`src/rtl/voice_allocator_pkg.sv`:
```
// voice_allocator_pkg
// Shared constants and types for the polyphonic voice allocator:
// MIDI status nibbles, the all-notes-off controller number, synth sample
// rate and phase accumulator width, plus the allocator FSM state enum.
package voice_allocator_pkg;

  localparam int SYNTH_PHASE_ACC_BITS = 32;
  localparam int SYNTH_RATE           = 192000;

  localparam logic [3:0] MIDI_NOTE_ON     = 4'h9;
  localparam logic [3:0] MIDI_NOTE_OFF    = 4'h8;
  localparam logic [3:0] MIDI_CC          = 4'hB;
  localparam logic [6:0] CC_ALL_NOTES_OFF = 7'd123;

  typedef enum logic [1:0] {
    IDLE,
    SCAN,
    LOOKUP,
    COMMIT
  } voice_alloc_state_t;

  // Decoded command held while a packet is in flight.
  typedef enum logic [1:0] {
    CMD_NOTE_ON,
    CMD_NOTE_OFF,
    CMD_ALL_OFF
  } voice_cmd_t;

endpackage

```
`src/rtl/voice_allocator_note_phase_rom.sv`:
```
// note_phase_rom
// 128-entry MIDI-note to DDS phase-increment table with a registered read
// (one cycle latency). Entry n = round(440 * 2^((n-69)/12) * 2^PHASE_BITS
// / SYNTH_RATE), evaluated at elaboration time.
// Ports:
//   clk   in  1           clock
//   addr  in  7           MIDI note number
//   data  out PHASE_BITS  phase increment for addr, one cycle later
module note_phase_rom
  import voice_allocator_pkg::*;
#(
  parameter int PHASE_BITS = SYNTH_PHASE_ACC_BITS
) (
  input  logic                  clk,
  input  logic [6:0]            addr,
  output logic [PHASE_BITS-1:0] data
);

  function automatic logic [PHASE_BITS-1:0] note_incr(input int n);
    real freq;
    real scaled;
    freq   = 440.0 * (2.0 ** ((real'(n) - 69.0) / 12.0));
    scaled = freq * (2.0 ** PHASE_BITS) / real'(SYNTH_RATE);
    return PHASE_BITS'(longint'($floor(scaled + 0.5)));
  endfunction

  logic [PHASE_BITS-1:0] rom [128];

  genvar gi;
  for (gi = 0; gi < 128; gi++) begin : g_rom
    localparam logic [PHASE_BITS-1:0] ENTRY = note_incr(gi);
    assign rom[gi] = ENTRY;
  end

  always_ff @(posedge clk) begin
    data <= rom[addr];
  end

endmodule

```
`src/rtl/voice_allocator.sv`:
```
// voice_allocator
// Polyphonic voice scheduler: decodes USB-MIDI note-on / note-off /
// all-notes-off packets and assigns notes to NUM_VOICES DDS voices
// (retrigger matching voice, else lowest free voice, else optionally steal
// the least-recently-allocated voice).
// Build option: define VOICE_ALLOC_STEAL_EN to enable voice stealing;
// without it a note-on finding no match and no free voice is dropped.
// Ports:
//   clk_in            in  1                      clock
//   rst_in            in  1                      synchronous active-high reset
//   midi_in           in  32                     {cable/CIN, status, data1, data2}
//   midi_valid_in     in  1                      packet present
//   midi_ready_out    out 1                      high in IDLE (can accept)
//   voice_active_out  out NUM_VOICES             gate per voice
//   voice_note_out    out 7*NUM_VOICES           note per voice, voice i at [7i+6:7i]
//   phase_incr_out    out PHASE_BITS*NUM_VOICES  DDS increment per voice
//   voice_trig_out    out NUM_VOICES             one-cycle (re)trigger pulse
module voice_allocator
  import voice_allocator_pkg::*;
#(
  parameter int NUM_VOICES = 4,
  parameter int PHASE_BITS = SYNTH_PHASE_ACC_BITS
) (
  input  logic                             clk_in,
  input  logic                             rst_in,
  input  logic [31:0]                      midi_in,
  input  logic                             midi_valid_in,
  output logic                             midi_ready_out,
  output logic [NUM_VOICES-1:0]            voice_active_out,
  output logic [7*NUM_VOICES-1:0]          voice_note_out,
  output logic [PHASE_BITS*NUM_VOICES-1:0] phase_incr_out,
  output logic [NUM_VOICES-1:0]            voice_trig_out
);

  localparam int IDX_W = $clog2(NUM_VOICES);
  localparam logic [IDX_W-1:0] LAST_IDX = IDX_W'(NUM_VOICES - 1);

  voice_alloc_state_t    state_reg;
  voice_cmd_t            cmd_reg;
  logic [6:0]            pkt_note_reg;
  logic [IDX_W-1:0]      scan_idx_reg;
  logic [IDX_W-1:0]      match_idx_reg, free_idx_reg, target_reg;
  logic                  match_found_reg, free_found_reg, hit_reg;
  logic [NUM_VOICES-1:0] active_reg, trig_reg;
  logic [6:0]            voice_note_reg [NUM_VOICES];
  logic [PHASE_BITS-1:0] incr_reg       [NUM_VOICES];
  logic [IDX_W-1:0]      rank_reg       [NUM_VOICES];
  logic [PHASE_BITS-1:0] rom_data;

  logic                  match_found_next, free_found_next;
  logic [IDX_W-1:0]      match_idx_next, free_idx_next;
`ifdef VOICE_ALLOC_STEAL_EN
  logic [IDX_W-1:0]      oldest_idx_reg, oldest_idx_next;
`endif

  // Packet decode (channel nibble and cable/CIN are don't-care).
  logic [3:0] status_hi;
  logic [7:0] data1, data2;
  logic       is_note_on, is_note_off, is_all_off;
  logic       unused_bits;

  assign status_hi   = midi_in[23:20];
  assign data1       = midi_in[15:8];
  assign data2       = midi_in[7:0];
  assign is_note_on  = (status_hi == MIDI_NOTE_ON) && (data2 != 8'd0);
  assign is_note_off = ((status_hi == MIDI_NOTE_ON) && (data2 == 8'd0)) ||
                       (status_hi == MIDI_NOTE_OFF);
  assign is_all_off  = (status_hi == MIDI_CC) && (data1 == {1'b0, CC_ALL_NOTES_OFF});
  assign unused_bits = ^{midi_in[31:24], midi_in[19:16]};

  // ROM address is the latched note; it is stable from accept through
  // COMMIT, so the registered ROM output is valid by the time it is used.
  note_phase_rom #(.PHASE_BITS(PHASE_BITS)) u_rom (
    .clk  (clk_in),
    .addr (pkt_note_reg),
    .data (rom_data)
  );

  // Running scan records including the voice examined this cycle, so the
  // decision on the last scan cycle already sees voice NUM_VOICES-1.
  always_comb begin
    match_found_next = match_found_reg;
    match_idx_next   = match_idx_reg;
    free_found_next  = free_found_reg;
    free_idx_next    = free_idx_reg;
    if (!match_found_reg && active_reg[scan_idx_reg] &&
        (voice_note_reg[scan_idx_reg] == pkt_note_reg)) begin
      match_found_next = 1'b1;
      match_idx_next   = scan_idx_reg;
    end
    if (!free_found_reg && !active_reg[scan_idx_reg]) begin
      free_found_next = 1'b1;
      free_idx_next   = scan_idx_reg;
    end
  end

`ifdef VOICE_ALLOC_STEAL_EN
  always_comb begin
    oldest_idx_next = oldest_idx_reg;
    if (rank_reg[scan_idx_reg] == LAST_IDX) begin
      oldest_idx_next = scan_idx_reg;
    end
  end
`endif

  always_ff @(posedge clk_in) begin
    if (rst_in) begin
      state_reg       <= IDLE;
      cmd_reg         <= CMD_NOTE_ON;
      pkt_note_reg    <= '0;
      scan_idx_reg    <= '0;
      match_idx_reg   <= '0;
      free_idx_reg    <= '0;
      target_reg      <= '0;
      match_found_reg <= 1'b0;
      free_found_reg  <= 1'b0;
      hit_reg         <= 1'b0;
      active_reg      <= '0;
      trig_reg        <= '0;
`ifdef VOICE_ALLOC_STEAL_EN
      oldest_idx_reg  <= '0;
`endif
      for (int j = 0; j < NUM_VOICES; j++) begin
        voice_note_reg[j] <= '0;
        incr_reg[j]       <= '0;
        rank_reg[j]       <= IDX_W'(j);
      end
    end else begin
      trig_reg <= '0;
      case (state_reg)
        IDLE: begin
          if (midi_valid_in) begin
            pkt_note_reg    <= data1[6:0];
            scan_idx_reg    <= '0;
            match_found_reg <= 1'b0;
            free_found_reg  <= 1'b0;
            if (is_note_on) begin
              cmd_reg   <= CMD_NOTE_ON;
              state_reg <= SCAN;
            end else if (is_note_off) begin
              cmd_reg   <= CMD_NOTE_OFF;
              state_reg <= SCAN;
            end else if (is_all_off) begin
              cmd_reg   <= CMD_ALL_OFF;
              state_reg <= COMMIT;
            end
          end
        end

        SCAN: begin
          match_found_reg <= match_found_next;
          match_idx_reg   <= match_idx_next;
          free_found_reg  <= free_found_next;
          free_idx_reg    <= free_idx_next;
`ifdef VOICE_ALLOC_STEAL_EN
          oldest_idx_reg  <= oldest_idx_next;
`endif
          scan_idx_reg    <= scan_idx_reg + 1'b1;
          if (scan_idx_reg == LAST_IDX) begin
            if (cmd_reg == CMD_NOTE_OFF) begin
              // Note-off always commits; hit_reg gates the actual change.
              hit_reg    <= match_found_next;
              target_reg <= match_idx_next;
              state_reg  <= COMMIT;
            end else if (match_found_next) begin
              target_reg <= match_idx_next;
              state_reg  <= LOOKUP;
            end else if (free_found_next) begin
              target_reg <= free_idx_next;
              state_reg  <= LOOKUP;
            end else begin
`ifdef VOICE_ALLOC_STEAL_EN
              target_reg <= oldest_idx_next;
              state_reg  <= LOOKUP;
`else
              state_reg  <= IDLE;
`endif
            end
          end
        end

        LOOKUP: begin
          state_reg <= COMMIT;
        end

        COMMIT: begin
          if (cmd_reg == CMD_NOTE_ON) begin
            active_reg[target_reg]     <= 1'b1;
            trig_reg[target_reg]       <= 1'b1;
            voice_note_reg[target_reg] <= pkt_note_reg;
            incr_reg[target_reg]       <= rom_data;
            // Age every voice younger than the target; target becomes newest.
            for (int j = 0; j < NUM_VOICES; j++) begin
              if (rank_reg[j] < rank_reg[target_reg]) begin
                rank_reg[j] <= rank_reg[j] + 1'b1;
              end
            end
            rank_reg[target_reg] <= '0;
          end else if (cmd_reg == CMD_NOTE_OFF) begin
            if (hit_reg) begin
              active_reg[target_reg] <= 1'b0;
            end
          end else begin
            active_reg <= '0;
          end
          state_reg <= IDLE;
        end

        default: state_reg <= IDLE;
      endcase
    end
  end

  assign midi_ready_out   = (state_reg == IDLE);
  assign voice_active_out = active_reg;
  assign voice_trig_out   = trig_reg;

  genvar gi;
  for (gi = 0; gi < NUM_VOICES; gi++) begin : g_out
    assign voice_note_out[7*gi +: 7]                   = voice_note_reg[gi];
    assign phase_incr_out[PHASE_BITS*gi +: PHASE_BITS] = incr_reg[gi];
  end

endmodule

```
`config.mk`:
```
export PLATFORM = asap7
export DESIGN_NAME = voice_allocator
export DESIGN_NICKNAME = d
export VERILOG_FILES = /design/src/rtl/voice_allocator_pkg.sv /design/src/rtl/voice_allocator_note_phase_rom.sv /design/src/rtl/voice_allocator.sv
export SDC_FILE = /design/constraint.sdc
export NUM_CORES = 1
export LEC_CHECK = 0
export ABC_CLOCK_PERIOD_IN_PS = 380
export BUFFER_PORTS_ARGS = -buffer_cell BUFx2_ASAP7_75t_R
export CORE_MARGIN = 1
export CORE_UTILIZATION = 57
export CORNER = TC
export CTS_BUF_LIST = BUFx2_ASAP7_75t_R BUFx4_ASAP7_75t_R BUFx8_ASAP7_75t_R
export DETAILED_ROUTE_END_ITERATION = 12
export PLACE_DENSITY = 0.88
export SYNTH_ARGS = -nofsm -noshare
export SYNTH_HDL_FRONTEND = slang
export SYNTH_SLANG_ARGS = --single-unit
```
`constraint.sdc`:
```
# times in ps, capacitances in fF
create_clock -name clk_in -period 380 [get_ports clk_in]
set_input_delay 38 -clock clk_in [delete_from_list [all_inputs] [get_ports clk_in]]
set_output_delay 38 -clock clk_in [all_outputs]
set_load 1 [all_outputs]
```
# After elaboration in Yosys (flattened, before gate mapping)
# Memories as Yosys holds them, arrays and structs flattened. A register that Yosys moved wholly into a read port is not among the register bits.
# Index checks and enable logic that the tools add are counted.
[totals]
reg_bits = 30
latchBits = 0
ram_bits = 156
romBits = 4096
input_bits = 35
output_inout_bits = 165
word_cells = 112
n_memories = 3
[op_classes]
n_addsub = 1
mul = 0
n_div = 0
magnitude_cmp = 3
eq_ne = 14
shift = 0
mux = 45
n_bitwise = 6
n_reduce_logical = 28
[memory_table]
columns = ["memory", "words", "word_bits", "read_ports", "rd_ports_with_merged_regs", "write_ports", "line", "text"]
rows = [
  ["(name not given)", 128, 32, 1, 1, 0, "voice_allocator_note_phase_rom.sv:36", "data <= rom[addr];"],
  ["incr_reg", 4, 32, 4, 0, 4, "voice_allocator.sv:46", "logic [PHASE_BITS-1:0] incr_reg [NUM_VOICES];"],
  ["voice_note_reg", 4, 7, 5, 1, 4, "voice_allocator.sv:45", "logic [6:0] voice_note_reg [NUM_VOICES];"],
]
[ops]
columns = ["op", "n"]
rows = [
  ["2-to-1 mux 2 bit", 21],
  ["2-to-1 mux 32 bit", 1],
  ["OR reduction 32 bit", 1],
  ["2-to-1 mux 1 bit", 13],
  ["equality test 4 bit, second input constant", 3],
  ["2-to-1 mux 4 bit", 3],
  ["AND reduction 3 bit", 4],
  ["equality test 8 x 7 -> 1 bit, second input constant", 1],
  ["zero test 8 bit", 1],
  ["inverter 7 -> 8 bit", 1],
  ["one-hot mux 2 bit (4 select lines)", 1],
  ["nonzero test 8 bit", 1],
  ["equality test 7 bit", 1],
  ["logical AND 1 bit", 7],
  ["2-to-1 mux 7 bit", 1],
  ["OR reduction 7 bit", 1],
  ["equality test 2 bit, second input constant", 3],
  ["< comparator 2 x 3 -> 1 bit, second input constant", 2],
  ["AND reduction 2 bit", 3],
  ["nonzero test 3 bit", 2],
  ["AND 4 bit", 1],
  ["equality test 2 x 1 -> 1 bit, second input constant", 2],
  ["zero test 2 bit", 2],
  ["!= test 2 bit, second input constant", 2],
  ["15 further kinds", 19],
]

# Depth between registers and ports, before layout
# Gate-level depths: netlist of the first run.
[depth]
word_depth = 10
mapped_depth = 10
mapped_depth_nobuf = 8

# Modules after synthesis
# From an unflattened synthesis of the first run, not the netlist that was laid out.
[unflattened]
hier_cells = 1654
hier_area_um2 = 195.532
[by_module_without_submodules]
columns = ["mod", "instances", "cells_each", "area_per_inst_um2"]
rows = [
  ["voice_allocator", 1, 896, 114.409],
  ["note_phase_rom", 1, 758, 81.123],
]

# Worst setup path after synthesis of the first run
# No wires, ideal clock.
[synth_timing]
path_type = "reg2reg"
startpoint = "register with a tool-made name"
endpoint = "register match_idx_reg[1]"
t_arrival_ps = 314.7
path_slack_ps = 45.2
path_stages_with_launch = 11
n_path_buf = 2
synth_period_minus_slack_ps = 334.8
cell_sequence = "DFFHQNx1 -> BUFx12f -> BUFx12f -> NAND2x1 -> OA211x2 -> AO21x1 -> XNOR2x1 -> OR4x2 -> OR3x1 -> NAND2x1 -> OA211x2"
[synth_rtl]
columns = ["item", "line", "text"]
rows = [
  ["end signal: assignment", "voice_allocator.sv:152", "match_idx_reg <= match_idx_next;"],
  ["end: declaration", "voice_allocator.sv:42", "logic [IDX_W-1:0] match_idx_reg, free_idx_reg, target_reg;"],
]

# Worst setup path in the final report of the first run
[layout_timing]
startpoint = "register pkt_note_reg[0]"
endpoint = "register u_rom.data[11]"
[layout_between]
elab_chain_len = 1
[layout_rtl]
columns = ["item", "line", "text"]
rows = [
  ["start: declaration", "voice_allocator.sv:40", "logic [6:0] pkt_note_reg;"],
  ["start signal: assignment", "voice_allocator.sv:133", "pkt_note_reg <= data1[6:0];"],
  ["inverter 7 -> 8 bit (implied by the code)", "voice_allocator_note_phase_rom.sv:36", ""],
  ["end: declaration", "voice_allocator_note_phase_rom.sv:16", "output logic [PHASE_BITS-1:0] data"],
]
# No other way between the ends.
# A chain may end at the register's enable or synchronous reset.

==> results by group, run 1 <==
Status
  – Status: finished clean

Setup path
  – Crit Path Class: reg2reg
  – Critical path data required time: roughly 470 ps
  – Arrival time at the worst endpoint: 461 ps
  – Highest fanout seen on the critical path: 104
  – Element type at the critical path end: register
  – Kind of start point of the critical path: register
  – Worst r2r src: pkt_note_reg[0]$_SDFFE_PP0P_
  – Worst setup path start: pkt_note_reg[0]$_SDFFE_PP0P_

Floorplanning
  – Initial core utilization: 0.584
  – X dimension of the die: 19.9 um
  – Std-Cell Rows: 65
  – Area enclosed by the die boundary: 396 um2
  – Height of the die: 19.9 um
  – Placeable core region: 313 um2
  – IO Count: 200

Clocking
  – TritonCTS Buffers: 25
  – Number of H-tree levels: 1
  – TritonCTS clock tree: built
  – Num Clock Sinks: between 200 and 250
  – Clock latency reported for the late side of the worst-skew pair: 100 ps
  – Clock transition at path regs: 15 ps
  – Clock tree buffer depth: 3
  – Buffer cell driving the clock tree root: BUFx4_ASAP7_75t_R

Place
  – Count of buffers from port buffering: 175
  – Total placed instance area: 194 um2
  – Sum of net half-perimeters after detailed placement: 3.50 mm
  – Number of placed instances, taps included: about 1,800
  – Routability congestion estimate: 0.680

Detailed routing
  – Count of unresolved DRC violations after routing: 0
  – Post-route ant nets: 0
  – DR vias/cell: between 8 and 9
  – DR iter-0 viols: about 780
  – Routed vias: 15,967
  – Wirelength, routed: roughly 5.0 mm
  – Average wire per cell in the routed design: approximately 2.7 um
  – First-pass iteration count of the detailed router: 4

Synthesis
  – Top cells by area, synth: DFFHQNx1_ASAP7_75t_R (33%), AO21x1_ASAP7_75t_R (8.9%), OAI21x1_ASAP7_75t_R (6.7%)
  – Cell count after synthesis: 1,562
  – Number of flip-flops and latches in the synthesized netlist: roughly 210
  – Count of cell types in the netlist: 38
  – Combined area of all synthesized cells: 183 um2
  – Yosys warning count: 1
  – Syn avg cell area: about 0.12 um2
  – Cell type contributing the most total cell area after synthesis: DFFHQNx1_ASAP7_75t_R
  – Area share of the largest cell type after synthesis: 0.327
  – Portion of the post-synthesis area used by sequential elements: 0.327

Timing
  – Fraction of the cycle the final worst path needs: 0.980
  – Slew at the pin closest to its max-slew limit: 157 ps
  – RSZ-0062 raised after global routing: no
  – Setup total negative slack: 0 ps
  – Count of final max-slew check failures: 0
  – Final hold violation count: 0
  – Final count of negative-setup-slack endpoints: 0
  – Min Tclk post-route: roughly 370 ps
  – Maximum clock frequency: roughly 2.7 GHz
  – Maximum clock skew at final layout: around 9.0 ps
  – Tightest slew margin relative to the limit: 0.511

Hold path
  – Source of the worst hold timing path: midi_in[14]
  – Hold WC Path Type: in2reg

Global route
  – Maximum number of pins on one net before global-route repair: 109
  – Global-route congestion overflow total: 0
  – Global-route wire length before repair: 7.44 mm
  – GRT Overall Usage: 0.147
  – Vias in the first global route: 13,773

Power
  – Switching part of the total power: 0.328
  – Static Leakage: about 0.20 uW
  – Total net switching power: 605 uW
  – Internal Pwr Total: 1240 uW
  – Total power consumption of the routed design: 1840 uW
  – Combinational power share: 0.311
  – Part of the total power dissipated in sequential elements: 0.415
  – Largest vdd supply drop: between 3000 and 4000 uV
  – Clk pwr share: 0.274
  – Power per standard cell area: between 9000 and 10,000 nW/um2

Layout
  – Net count reported at finish: 1,735
  – Final instance area: 203 um2
  – Non-filler instance count after layout: about 1,800
  – Ratio of cells with drive above 1 in the final layout: 0.332
  – Flip-flop count of the largest register, all copies and words added: approximately 120
  – Number of antenna cells inserted: 0
  – Fillcell total: about 1,500
  – Post-synthesis to final-layout area growth: 10.9%

Flow run
  – Number of max-cap violations: 0
[layout make-up]
type	count	area (um2)	share of cell area
sequential	205	59.9	0.296
inverter	198	8.73	0.0431
tie	12	0.525	0.00259
multi-input combinational	999	102	0.504
clock buffer	37	5.54	0.0274
clock inverter	5	0.671	0.00331
tap	130	3.79	0.0187
timing repair buffer	259	21.3	0.105
[what timing repair did]
action | CTS | global route
hold endpoints to repair | 16 | 5
endpoints found under the setup margin | 0 | 1
setup buffers | 0 | 0
resized for setup | 0 | 1
hold buffers | 22 | 5
[synth_stat cells, drive strengths merged]
cell and number:
AO21 186, AND3 43, TIELO 1, BUF 159
AOI211 2, DFFHQN 205, AND2 52, OR3 120
XOR2 1, XNOR2 11, AO222 9, AND5 1
OA22 3, OAI21 105, AO221 32, AO22 10
OA221 1, AND4 7, OR2 15, OA21 73
OA222 1, AOI221 4, OR5 2, AO32 35
OR4 12, AOI21 17, OAI22 10, INV 198
OA211 95, NAND2 125, NOR2 26, AO211 1
[final timing paths]
kind | endpoint | slack (ps) | depth (start not counted)
max | u_rom.data[11]$_DFF_P_ | 8 | 7
min | pkt_note_reg[6]$_SDFFE_PP0P_ | 6 | 4
max reg2reg | u_rom.data[11]$_DFF_P_ | 8 | 7
min reg2reg | incr_reg[3][17]$_DFFE_PP_ | 52 | 1
[metrics by stage]
stage | util | setup slack [ps] | hold slack (ps)
after floorplan | - | 45.2 | 50.2
after global placement | 0.621 | 42.8 | 51.6
after detailed placement | 0.621 | 38.0 | 52.2
after CTS | 0.646 | 38.9 | 0.291
after global routing | 0.648 | 9.18 | 0.165
final | 0.648 | 7.63 | 5.73
[layout by cell type, fill, tap and decap left out, drive strengths merged, types with 9 or more instances in the layout]
| cell | instances |
|---|---|
| INV | 202 |
| AO221 | 32 |
| OR2 | 15 |
| OA211 | 95 |
| AO222 | 9 |
| AO21 | 186 |
| AND3 | 43 |
| AOI21 | 17 |
| BUF | 296 |
| TIELO | 12 |
| OAI22 | 10 |
| NAND2 | 125 |
| NOR2 | 26 |
| OA21 | 73 |
| OR4 | 12 |
| OR3 | 120 |
| AO32 | 35 |
| AND2 | 52 |
| AO22 | 10 |
| OAI21 | 105 |
| DFFHQN | 205 |
| XNOR2 | 11 |
[power by group through the flow]
stage	Combinational, uW	Sequential, uW	Clock, uW
after detailed placement	549	786	0
after floorplan	473	769	0
after global placement	545	785	0
after CTS	553	765	506
final	573	765	506
after global routing	581	767	529
[per-layer routing]
layer	routed length, um	vias up	track usage
M7	0	-	0
M6	6	0	0
M5	245	10	0.0410
M4	969	326	0.0482
M3	2300	1904	0.290
M2	1480	8041	0.338
M1	-	5686	-
[critical path: stages, from the launching register on]
cell and delay, ps:
DFFHQNx3_ASAP7_75t_R 77, BUFx24_ASAP7_75t_R 38, OR2x2_ASAP7_75t_R 58, OA211x2_ASAP7_75t_R 39
AO21x1_ASAP7_75t_R 22, AO32x1_ASAP7_75t_R 30, AO221x1_ASAP7_75t_R 30, AO21x1_ASAP7_75t_R 24
[cells by family (layout without fill, tap and decap cells)]
logic type             count (synthesis)  after routing  share of synthesized area
AO/OA/AOI/OAI                        584            584                      0.353
other                                  1             12                   0.000240
XOR/XNOR                              12             12                     0.0109
buffers and inverters                357            499                      0.114
flip-flops                           205            205                      0.327
AND/OR/NAND/NOR                      403            403                      0.195
(Power assumes the default switching activity.)
==> run 2, diff against run 1 <==
--- a/config.mk
+++ b/config.mk
@@ -10,3 +10,3 @@
 export CORE_MARGIN = 1
-export CORE_UTILIZATION = 57
+export CORE_UTILIZATION = 55
 export CORNER = TC
@@ -14,3 +14,4 @@
 export DETAILED_ROUTE_END_ITERATION = 12
-export PLACE_DENSITY = 0.88
+export HOLD_SLACK_MARGIN = 2.0
+export PLACE_DENSITY = 0.85
 export SYNTH_ARGS = -nofsm -noshare
==> constraint.sdc (replaced) <==
# times in ps, capacitances in fF
create_clock -name clk_in -period 380 [get_ports clk_in]
set_input_delay 57 -clock clk_in [delete_from_list [all_inputs] [get_ports clk_in]]
set_output_delay 57 -clock clk_in [all_outputs]
set_load 1 [all_outputs]
==> results by group, run 2 (synthesis results as in run 1) <==
Setup path
  – Worst path slowest cell: DFFHQNx2_ASAP7_75t_R (was DFFHQNx3_ASAP7_75t_R)
  – Kind of start point of the critical path: register (unchanged)
  – Critical path depth in cells: 8 (was 7)
  – Minimum setup slack among reg-to-reg paths: 9 ps (was 8 ps)
  – Element type at the critical path end: register (unchanged)
  – Cell family with most CP delay: compound AO/OA/AOI/OAI gates (unchanged)
  – Cell type with the highest occurrence count on the critical path: OA21x2_ASAP7_75t_R (was AO21x1_ASAP7_75t_R)
  – Crit Path Class: reg2reg (unchanged)
  – Critical path data required time: 462 ps (was 468 ps)
  – Biggest cell delay along the critical path: 65 ps (was 77 ps)
  – Endpoint of the worst-slack reg-to-reg timing path: u_rom.data[14]$_DFF_P_ (was u_rom.data[11]$_DFF_P_)
  – Sum of buffers and inverters on the critical path: 1 (unchanged)
  – Worst r2r path cells: 8 (was 7)
  – Worst setup path start: pkt_note_reg[2]$_SDFFE_PP0P_ (was pkt_note_reg[0]$_SDFFE_PP0P_)
  – Highest fanout seen on the critical path: 70 (was 104)
  – CP Cell Sequence: BUFx10, AND2x2, OA21x2, OA21x2, AO221x1, OA21x2, NOR2x1, AO221x1 (was BUFx24, OR2x2, OA211x2, AO21x1, AO32x1, AO221x1, AO21x1)
  – Worst r2r src: pkt_note_reg[2]$_SDFFE_PP0P_ (was pkt_note_reg[0]$_SDFFE_PP0P_)
  – Arrival time at the worst endpoint: 453 ps (was 461 ps)

Timing
  – Final count of negative-setup-slack endpoints: 0 (unchanged)
  – Tightest slew margin relative to the limit: 0.393 (was 0.511)
  – Count of final max-slew check failures: 0 (unchanged)
  – Min Tclk post-route: 371 ps (was 372 ps)
  – Setup total negative slack: 0 ps (unchanged)
  – Maximum clock frequency: 2.70 GHz (was 2.69 GHz)
  – Slew at the pin closest to its max-slew limit: 194 ps (was 157 ps)
  – Maximum clock skew at final layout: 8.91 ps (was 9.03 ps)
  – Fraction of the cycle the final worst path needs: 0.976 (was 0.980)
  – RSZ-0062 raised after global routing: no (unchanged)
  – Worst Slack Setup Final: 8.99 ps (was 7.63 ps)
  – Final hold violation count: 0 (unchanged)

Layout
  – Number of antenna cells inserted: 0 (unchanged)
  – Flip-flop count of the largest register, all copies and words added: 116 (unchanged)
  – Leading cell types in the layout, fill and taps excluded: DFFHQNx1_ASAP7_75t_R (200), BUFx2_ASAP7_75t_R (194), INVx1_ASAP7_75t_R (193) (was BUFx2_ASAP7_75t_R (209), DFFHQNx1_ASAP7_75t_R (200), INVx1_ASAP7_75t_R (193))
  – Final core occ: 0.611 (was 0.648)
  – Post-synthesis to final-layout area growth: 9.80% (was 10.9%)
  – Net count reported at finish: 1,714 (was 1,735)
  – Leading cell type in the layout, fill and taps excluded: DFFHQNx1_ASAP7_75t_R (was BUFx2_ASAP7_75t_R)
  – Ratio of cells with drive above 1 in the final layout: 0.323 (was 0.332)

Hold path
  – Source of the worst hold timing path: midi_in[8] (was midi_in[14])
  – Hold WC Path Type: in2reg (unchanged)
  – Cell count of the worst hold path: 3 (was 4)
  – End point of the worst hold path: pkt_note_reg[0]$_SDFFE_PP0P_ (was pkt_note_reg[6]$_SDFFE_PP0P_)

Global route
  – GRT Overall Usage: 0.142 (was 0.147)
  – Global-route track usage on M4: 0.0530 (was 0.0482)
  – Most crowded layer after global routing: M2 (unchanged)
  – Maximum number of pins on one net before global-route repair: 95 (was 109)
  – M2 Resource Use GR: 0.319 (was 0.338)
  – M3 global-route usage: 0.275 (was 0.290)
  – Global-route congestion overflow total: 0 (unchanged)
  – Vias in the first global route: 13,816 (was 13,773)
  – Global-route wire length before repair: 7.50 mm (was 7.44 mm)

Power
  – Largest vdd supply drop: 3080 uV (was 3260 uV)
  – Total power consumption of the routed design: 1810 uW (was 1840 uW)
  – Static Leakage: 0.199 uW (was 0.201 uW)
  – Power per standard cell area: 9020 nW/um2 (was 9100 nW/um2)

Detailed routing
  – DR iter-0 viols: 705 (was 781)
  – Average wire per cell in the routed design: 2.75 um (was 2.71 um)
  – Post-route ant nets: 0 (unchanged)
  – Wirelength, routed: 5.03 mm (was 5.00 mm)
  – Count of unresolved DRC violations after routing: 0 (unchanged)
  – First-pass iteration count of the detailed router: 4 (unchanged)
  – DR vias/cell: 8.63 (was 8.65)
  – Routed vias: 15,765 (was 15,967)

Clocking
  – Number of H-tree levels: 1 (unchanged)
  – Clock tree buffer depth: 3 (unchanged)
  – Buffer cell driving the clock tree root: BUFx4_ASAP7_75t_R (unchanged)
  – Clock latency reported for the late side of the worst-skew pair: 99 ps (was 100 ps)
  – Clock transition at path regs: 15 ps (about the same)
  – Buffers inserted during post-CTS setup optimization: 0 (unchanged)
  – Num Clock Sinks: 205 (unchanged)
  – TritonCTS clock tree: built (unchanged)
  – TritonCTS Buffers: 24 (was 25)

Floorplanning
  – Std-Cell Rows: 67 (was 65)
  – X dimension of the die: 20.2 um (was 19.9 um)
  – IO Count: 200 (unchanged)
  – Area enclosed by the die boundary: 409 um2 (was 396 um2)
  – Initial core utilization: 0.556 (was 0.584)
  – Height of the die: 20.2 um (was 19.9 um)
  – Placeable core region: 328 um2 (was 313 um2)

Place
  – Count of buffers from port buffering: 175 (unchanged)
  – Sum of net half-perimeters after detailed placement: 3.49 mm (was 3.50 mm)
  – Worst setup slack after placement: 35.7 ps (was 38.0 ps)
  – Routability congestion estimate: 0.657 (was 0.680)

Flow run
  – Number of max-cap violations: 0 (unchanged)

Status
  – Status: finished clean (unchanged)
[run 2: cell types whose count changed in the layout (fill, tap and decap cells not counted)]
cell                      change
BUFx3_ASAP7_75t_R             -7
BUFx2_ASAP7_75t_R            -15
NOR2x1_ASAP7_75t_R            +1
INVx2_ASAP7_75t_R             -1
BUFx24_ASAP7_75t_R            -1
BUFx8_ASAP7_75t_R             -3
BUFx10_ASAP7_75t_R            +1
CKINVDCx6p67_ASAP7_75t_R      -1
BUFx6f_ASAP7_75t_R            +5
NOR2x2_ASAP7_75t_R            -1
[run 2: repair_timing]
item | 4_1_cts | 5_1_grt
resized for setup | 0 | 0
hold endpoints to repair | 9 | 0
hold buffers | 9 | 0
[run 2: layout make-up]
cell class                 instances  area [um2]
inverter                         198        8.73
clock buffer                      37        5.23
fill                            1650         128
tap                              134        3.91
clock inverter                     3       0.262
multi-input combinational        999         102
timing repair buffer             239        19.9
sequential                       205        59.9
tie                               12       0.525
[run 2: worst min-delay path: stages]
cell and delay [ps]:
BUFx2_ASAP7_75t_R 15, BUFx2_ASAP7_75t_R 18, OA211x2_ASAP7_75t_R 30
[run 2: through the flow]
stage | std cells | hold WS [ps] | area [um2]
floorplan | 1573 | 50.2 | 183
global placement | 1778 | 51.6 | 194
detailed placement | 1778 | 52.0 | 194
CTS | 1827 | 6.51 | 200
global route | 1827 | 4.84 | 200
finish | 1827 | 8.47 | 200
[run 2: worst max path at each step]
stage               slack, ps                       endpoint
floorplan                  45  match_idx_reg[1]$_SDFFE_PP0P_
global placement           39  match_idx_reg[1]$_SDFFE_PP0P_
detailed placement         36  match_idx_reg[1]$_SDFFE_PP0P_
CTS                        37         u_rom.data[11]$_DFF_P_
global route               15         u_rom.data[14]$_DFF_P_
finish                      9         u_rom.data[14]$_DFF_P_
[run 2: layer usage]
metal	wire length [um]	vias up
M4	933	279
M6	3	0
M3	2300	1901
M7	0	-
M5	281	2
M1	-	5642
M2	1510	7941
[run 2: power by group]
part | switching, uW | internal (uW) | leakage (uW)
registers | 65.4 | 700 | 0.0455
clock network | 220 | 255 | 0.00708
logic | 309 | 258 | 0.146
total | 595 | 1210 | 0.199
